--- src/rtl/muldiv_seq.sv ---
// Iterative RV32M multiply/divide sequencer for the EX stage.
// Radix-2 engine: shift-add multiply and restoring divide, one bit per
// cycle over unsigned magnitudes, with the sign applied in a FIX cycle.
// Division by zero and signed overflow complete through a one-cycle fast path.
module muldiv_seq #(
  parameter int RegBusWidth = 32,
  parameter int CntWidth    = 6
) (
  input  logic                   clk,
  input  logic                   rstn,
  input  logic                   start_i,
  input  logic [2:0]             op_i,
  input  logic [RegBusWidth-1:0] rs1_i,
  input  logic [RegBusWidth-1:0] rs2_i,
  input  logic                   flush_i,
  output logic [RegBusWidth-1:0] result_o,
  output logic                   done_o,
  output logic                   busy_o,
  output logic                   stallreq_o
);

  localparam int W = RegBusWidth;

  typedef enum logic [1:0] {IDLE, CALC, FIX, DONE} state_t;

  state_t              state, state_nxt;
  logic [2:0]          op_q;
  logic [W-1:0]        a_mag, b_mag;
  logic                neg_q;
  logic [CntWidth-1:0] cnt;
  logic [2*W-1:0]      prod;
  logic [W:0]          rem;
  logic [W-1:0]        quo;

  // Operand decode for the start cycle
  logic         rs1_sgn, rs2_sgn, s1, s2, sign_in;
  logic [W-1:0] mag1, mag2;
  logic         div_zero, div_ovf, fast, go;
  logic [W-1:0] fast_res;

  // Funct3 signedness, magnitudes, result sign and fast-path detection
  always_comb begin
    rs1_sgn  = op_i[2] ? ~op_i[0] : (op_i != 3'd3);
    rs2_sgn  = op_i[2] ? ~op_i[0] : ~op_i[1];
    s1       = rs1_sgn & rs1_i[W-1];
    s2       = rs2_sgn & rs2_i[W-1];
    mag1     = s1 ? -rs1_i : rs1_i;
    mag2     = s2 ? -rs2_i : rs2_i;
    // remainder takes the dividend's sign; everything else the xor
    sign_in  = (op_i[2] & op_i[1]) ? s1 : (s1 ^ s2);
    div_zero = op_i[2] & (rs2_i == '0);
    div_ovf  = op_i[2] & ~op_i[0] & (rs1_i == {1'b1, {(W-1){1'b0}}}) & (&rs2_i);
    fast     = div_zero | div_ovf;
    if (div_zero) fast_res = op_i[1] ? rs1_i : '1;
    else          fast_res = op_i[1] ? '0 : {1'b1, {(W-1){1'b0}}};
    go       = (state == IDLE) & start_i & ~flush_i;
  end

  // One iteration of the multiply and divide engines
  logic [W:0]   mul_sum;
  logic [2*W-1:0] prod_step;
  logic [W:0]   rem_sh;
  logic [W+1:0] rem_diff;
  logic         q_bit;

  always_comb begin
    mul_sum   = {1'b0, prod[2*W-1:W]} + (prod[0] ? {1'b0, a_mag} : '0);
    prod_step = {mul_sum, prod[W-1:1]};
    rem_sh    = (rem << 1) | {{W{1'b0}}, quo[W-1]};
    rem_diff  = {1'b0, rem_sh} - {2'b0, b_mag};
    q_bit     = ~rem_diff[W+1];
  end

  // Sign correction and result select for the FIX cycle
  logic [2*W-1:0] prod_s;
  logic [W-1:0]   quo_s, rem_s, fix_res;

  always_comb begin
    prod_s = neg_q ? -prod : prod;
    quo_s  = neg_q ? -quo : quo;
    rem_s  = neg_q ? -rem[W-1:0] : rem[W-1:0];
    case (op_q)
      3'd0:          fix_res = prod_s[W-1:0];
      3'd1, 3'd2, 3'd3: fix_res = prod_s[2*W-1:W];
      3'd4, 3'd5:    fix_res = quo_s;
      default:       fix_res = rem_s;
    endcase
  end

  // State register
  always_ff @(posedge clk or negedge rstn) begin
    if (!rstn) state <= IDLE;
    else       state <= state_nxt;
  end

  // Next state and status outputs; flush overrides everything
  always_comb begin
    state_nxt  = state;
    busy_o     = (state != IDLE);
    done_o     = (state == DONE);
    stallreq_o = go | (state == CALC) | (state == FIX);
    case (state)
      IDLE: if (go) state_nxt = fast ? DONE : CALC;
      CALC: if (cnt == CntWidth'(W-1)) state_nxt = FIX;
      FIX:  state_nxt = DONE;
      DONE: state_nxt = IDLE;
      default: state_nxt = IDLE;
    endcase
    if (flush_i) state_nxt = IDLE;
  end

  // Operand latch, iteration datapath and result register
  always_ff @(posedge clk or negedge rstn) begin
    if (!rstn) begin
      op_q     <= '0;
      a_mag    <= '0;
      b_mag    <= '0;
      neg_q    <= 1'b0;
      cnt      <= '0;
      prod     <= '0;
      rem      <= '0;
      quo      <= '0;
      result_o <= '0;
    end else begin
      if (go) begin
        op_q  <= op_i;
        a_mag <= mag1;
        b_mag <= mag2;
        neg_q <= sign_in;
        cnt   <= '0;
        prod  <= {{W{1'b0}}, mag2};
        quo   <= mag1;
        rem   <= '0;
        if (fast) result_o <= fast_res;
      end else if (state == CALC && !flush_i) begin
        cnt <= cnt + 1'b1;
        if (op_q[2]) begin
          rem <= q_bit ? rem_diff[W:0] : rem_sh;
          quo <= {quo[W-2:0], q_bit};
        end else begin
          prod <= prod_step;
        end
      end else if (state == FIX && !flush_i) begin
        result_o <= fix_res;
      end
    end
  end

endmodule

--- config.mk ---
export PLATFORM = ihp-sg13g2
export DESIGN_NAME = muldiv_seq
export DESIGN_NICKNAME = d
export VERILOG_FILES = /design/src/rtl/muldiv_seq.sv
export SDC_FILE = /design/constraint.sdc
export NUM_CORES = 1
export LEC_CHECK = 0
export ABC_AREA = 1
export BUFFER_PORTS_ARGS = -buffer_cell sg13g2_buf_2
export CAP_MARGIN = 20
export CORE_ASPECT_RATIO = 0.7
export CORE_MARGIN = 30
export CORE_UTILIZATION = 35
export DETAILED_ROUTE_END_ITERATION = 12
export PLACE_DENSITY = 0.49
export SLEW_MARGIN = 10
export SYNTH_ARGS = -nofsm -noshare
export SYNTH_HDL_FRONTEND = slang
export SYNTH_SLANG_ARGS = --single-unit
--- constraint.sdc ---
create_clock -name clk -period 3.91 [get_ports clk]
set_clock_uncertainty 0.1 [all_clocks]
set_input_delay 0.1955 -clock clk [delete_from_list [all_inputs] [get_ports clk]]
set_output_delay 0.1955 -clock clk [all_outputs]
set_load 0.01 [all_outputs]
==> results_dict.tcl <==
set metrics [dict create \
    status "complete, but fails checks" \
    violations "negative setup slack" \
    syn_to_final_growth_pct 13.9 \
    dp_slack_ns -0.0872 \
    place.gp.congestion 0.509 \
    p_seq_share_pct 39.2 \
    drv_fanout 0 \
    power_density_nw_per_um2 370 \
    worstPathArrival_ns 4.02 \
    core_sq_um 92000 \
    hold_ws_ns 0.0996 \
    cts_made_buffers 39 \
    setup_slack_ns -0.0586 \
    final_util_pct 40.1 \
    h-tree-depth 3 \
    max_freq_mhz 252 \
    multi_input_area_sq_um 17500 \
    synth-seq-cells 236 \
    wl_metal2_um 44100 \
    wl_um 92100 \
    die-area_sq_um 133000 \
    slew_viol_final 0 \
    synth_area_sq_um 32400 \
    fp.dieW_um 424 \
    portBuffers 105 \
    hold_viol_final 0 \
    place_inst 2796 \
    cap_viol_max_count 0 \
    hpwl_um 72800 \
    n_tap_cell 0 \
    cts_root_buf "buf_16" \
    syn_area_per_cell_sq_um 12.2 \
    crit_path_frequent_cell "buf_1" \
    vias 19000 \
    p_int_mw 8.48 \
    postRouteAntennaNets 0 \
    metal3WireLength_um 45300 \
    start_util_pct 35.3 \
    die_h_um 315 \
    num-fill-cells 6030 \
    antenna_found_initial 0 \
    min_period_over_period_pct 101 \
    crit_type "register to register" \
    critPathRequiredTime_ns 3.96 \
    std_cell_rows 67 \
    tightest_slew_ns 0.487 \
    finalCriticalPeriod_ns 3.97 \
    netlist_instances 2658 \
    clk_latency_ns 0.27 \
    clockBufferDepth 3 \
    wl_per_cell_um 30.3 \
    drtPass1Iterations 5 \
    grt_overflow 0 \
    dr_wl_metal4_um 2680 \
    hp-class "input port to register" \
    num_antenna_cells 0 \
    p_switching_mw 5.18 \
    nNetsFinal 3113 \
    grt_max_degree 9 \
    ios 106 \
    cp-start-kind "register" \
    seq_area_frac_synth_pct 35.6 \
    slew_headroom_pct 80.6 \
    cts_tree "built" \
    regArea_sq_um 11600 \
    yosys_warnings 1 \
    ir_drop_uv 16800 \
    critical_path.slowest_cell "dfrbpq_2" \
    power_mw 13.7 \
    clockPowerShare_pct 17.3 \
    path_max_fanout 4 \
    fin_area_sq_um 36900 \
    grtUsageTotal_pct 8.45 \
    finalNonFillerCells 3043 \
    synth_flop_cell "dfrbpq_1" \
    ys_types 36 \
    layout-drive-gt1-share_pct 9.56 \
    clk_pin_slew_worst_paths_ns 0.03 \
    critPathMaxStageDelay_ns 0.20 \
    swShare_pct 37.9 \
    syn_nets 2729 \
    pwr-share-comb_pct 43.6 \
    final.setup.tns_ns -0.0781 \
    worstSetupEndpointType "register" \
    power_leakage_nw 3580 \
    grt_pass1_vias 18400 \
    drt-initial-drc-count 1014 \
    drc_errors 0 \
    rsz0062_at_grt "yes" \
    place_area_sq_um 33400 \
    vias_per_cell 6.26 \
    cts_sinks 236 \
    finalSetupViolations 2 \
    grt_first_pass_wirelength_um 131000 \
]
-- power by group through the flow --
stage	clock network [mW]	registers [mW]	logic (mW)
global route	2.47	5.45	6.65
CTS	2.37	5.35	5.72
global placement	0	5.37	5.61
finish	2.36	5.35	5.95
detailed placement	0	5.37	5.69
floorplan	0	5.04	4.24
-- logic make-up after synthesis --
group                     after synthesis  synth area share [%]
AOI/OAI and AO/OA                     711                  20.3
xor gates and xnor gates               59                  2.64
buffers and inverters                 506                  10.8
DFF                                   236                  35.6
muxes                                  17                  1.00
and+or+nand+nor                      1129                  29.6
-- metal layers --
layer | GRT usage (%) | share of wire, % | vias to the layer above
Metal1 | - | - | 9756
Metal2 | 18.3 | 48 | 8857
Metal3 | 15.7 | 49 | 428
Metal4 | 0.0158 | 2.9 | 0
Metal5 | 0 | 0 | -
-- worst paths after layout --
path,end,slack (ns),from,cells past startpoint
setup / recovery,result_o[6],-0.06,rem[0],43
min in group asynchronous,prod[52],0.14,rstn,1
hold reg to reg,result_o[13],0.20,result_o[13],2
setup reg to reg,result_o[6],-0.06,rem[0],43
hold / removal,op_q[0],0.1,op_i[0],3
max in group asynchronous,b_mag[14],2.49,rstn,5
-- state kept, by name (all words and copies together) (netlist names) --
signal    cells
cnt           6
op_q          3
b_mag        32
rem          32
quo          32
prod         64
neg_q         1
state         2
result_o     32
a_mag        32
-- cell usage after synthesis (all sizes together) (17+ instances only) --
library cell	n	share of area, %
dfrbpq	236	36
nor2b	18	0.50
nand3	196	5.5
nand2b	62	1.7
o21ai	347	9.7
a22oi	48	1.6
mux2	17	1.0
a21oi	306	8.6
nand2	352	8.1
xnor2	50	2.2
inv	307	5.4
buf	199	5.5
nand3b	65	2.5
nor2	325	7.6
nor3	68	2.2
nand4	29	0.97
-- worst max-delay path, delay by kind of cell (launching register included) --
kind,cells,cell delay (ns)
compound gates,2,0.13
simple gates,7,0.87
buf+inv,33,2.41
mux,1,0.13
flops,1,0.20
-- area by class of cell --
type,count,area share (%)
Multi-Input combinational cell,1916,47.4
Sequential cell,236,31.3
Timing Repair Buffer,542,11.5
Clock buffer,41,5.03
Inverter,307,4.71
Clock inverter,1,0.0295
-- cell usage in the layout (no fill, tap or decap), drive strengths merged --
cell type,n
buf,582
nand2b,62
nand4,29
nand3b,65
nand2,352
nor2,325
o21ai,347
mux2,17
a21o,4
and3,4
or2,1
nor4,3
a22oi,48
a21oi,306
xnor2,50
dfrbpq,236
and2,6
a221oi,6
inv,308
nand3,196
xor2,9
nor2b,18
nor3,68
dlygate4sd3,1
-- what timing repair did --
| action | in CTS | in global routing |
|---|---|---|
| hold buffers | 1 | 0 |
| hold endpoints to repair | 1 | 0 |
| resized for setup | 1 | 46 |
| setup endpoints to repair | 2 | 70 |
| setup buffers | 0 | 260 |
| pin swaps | 0 | 34 |
No activity file was read; power rests on OpenSTA's default activity.
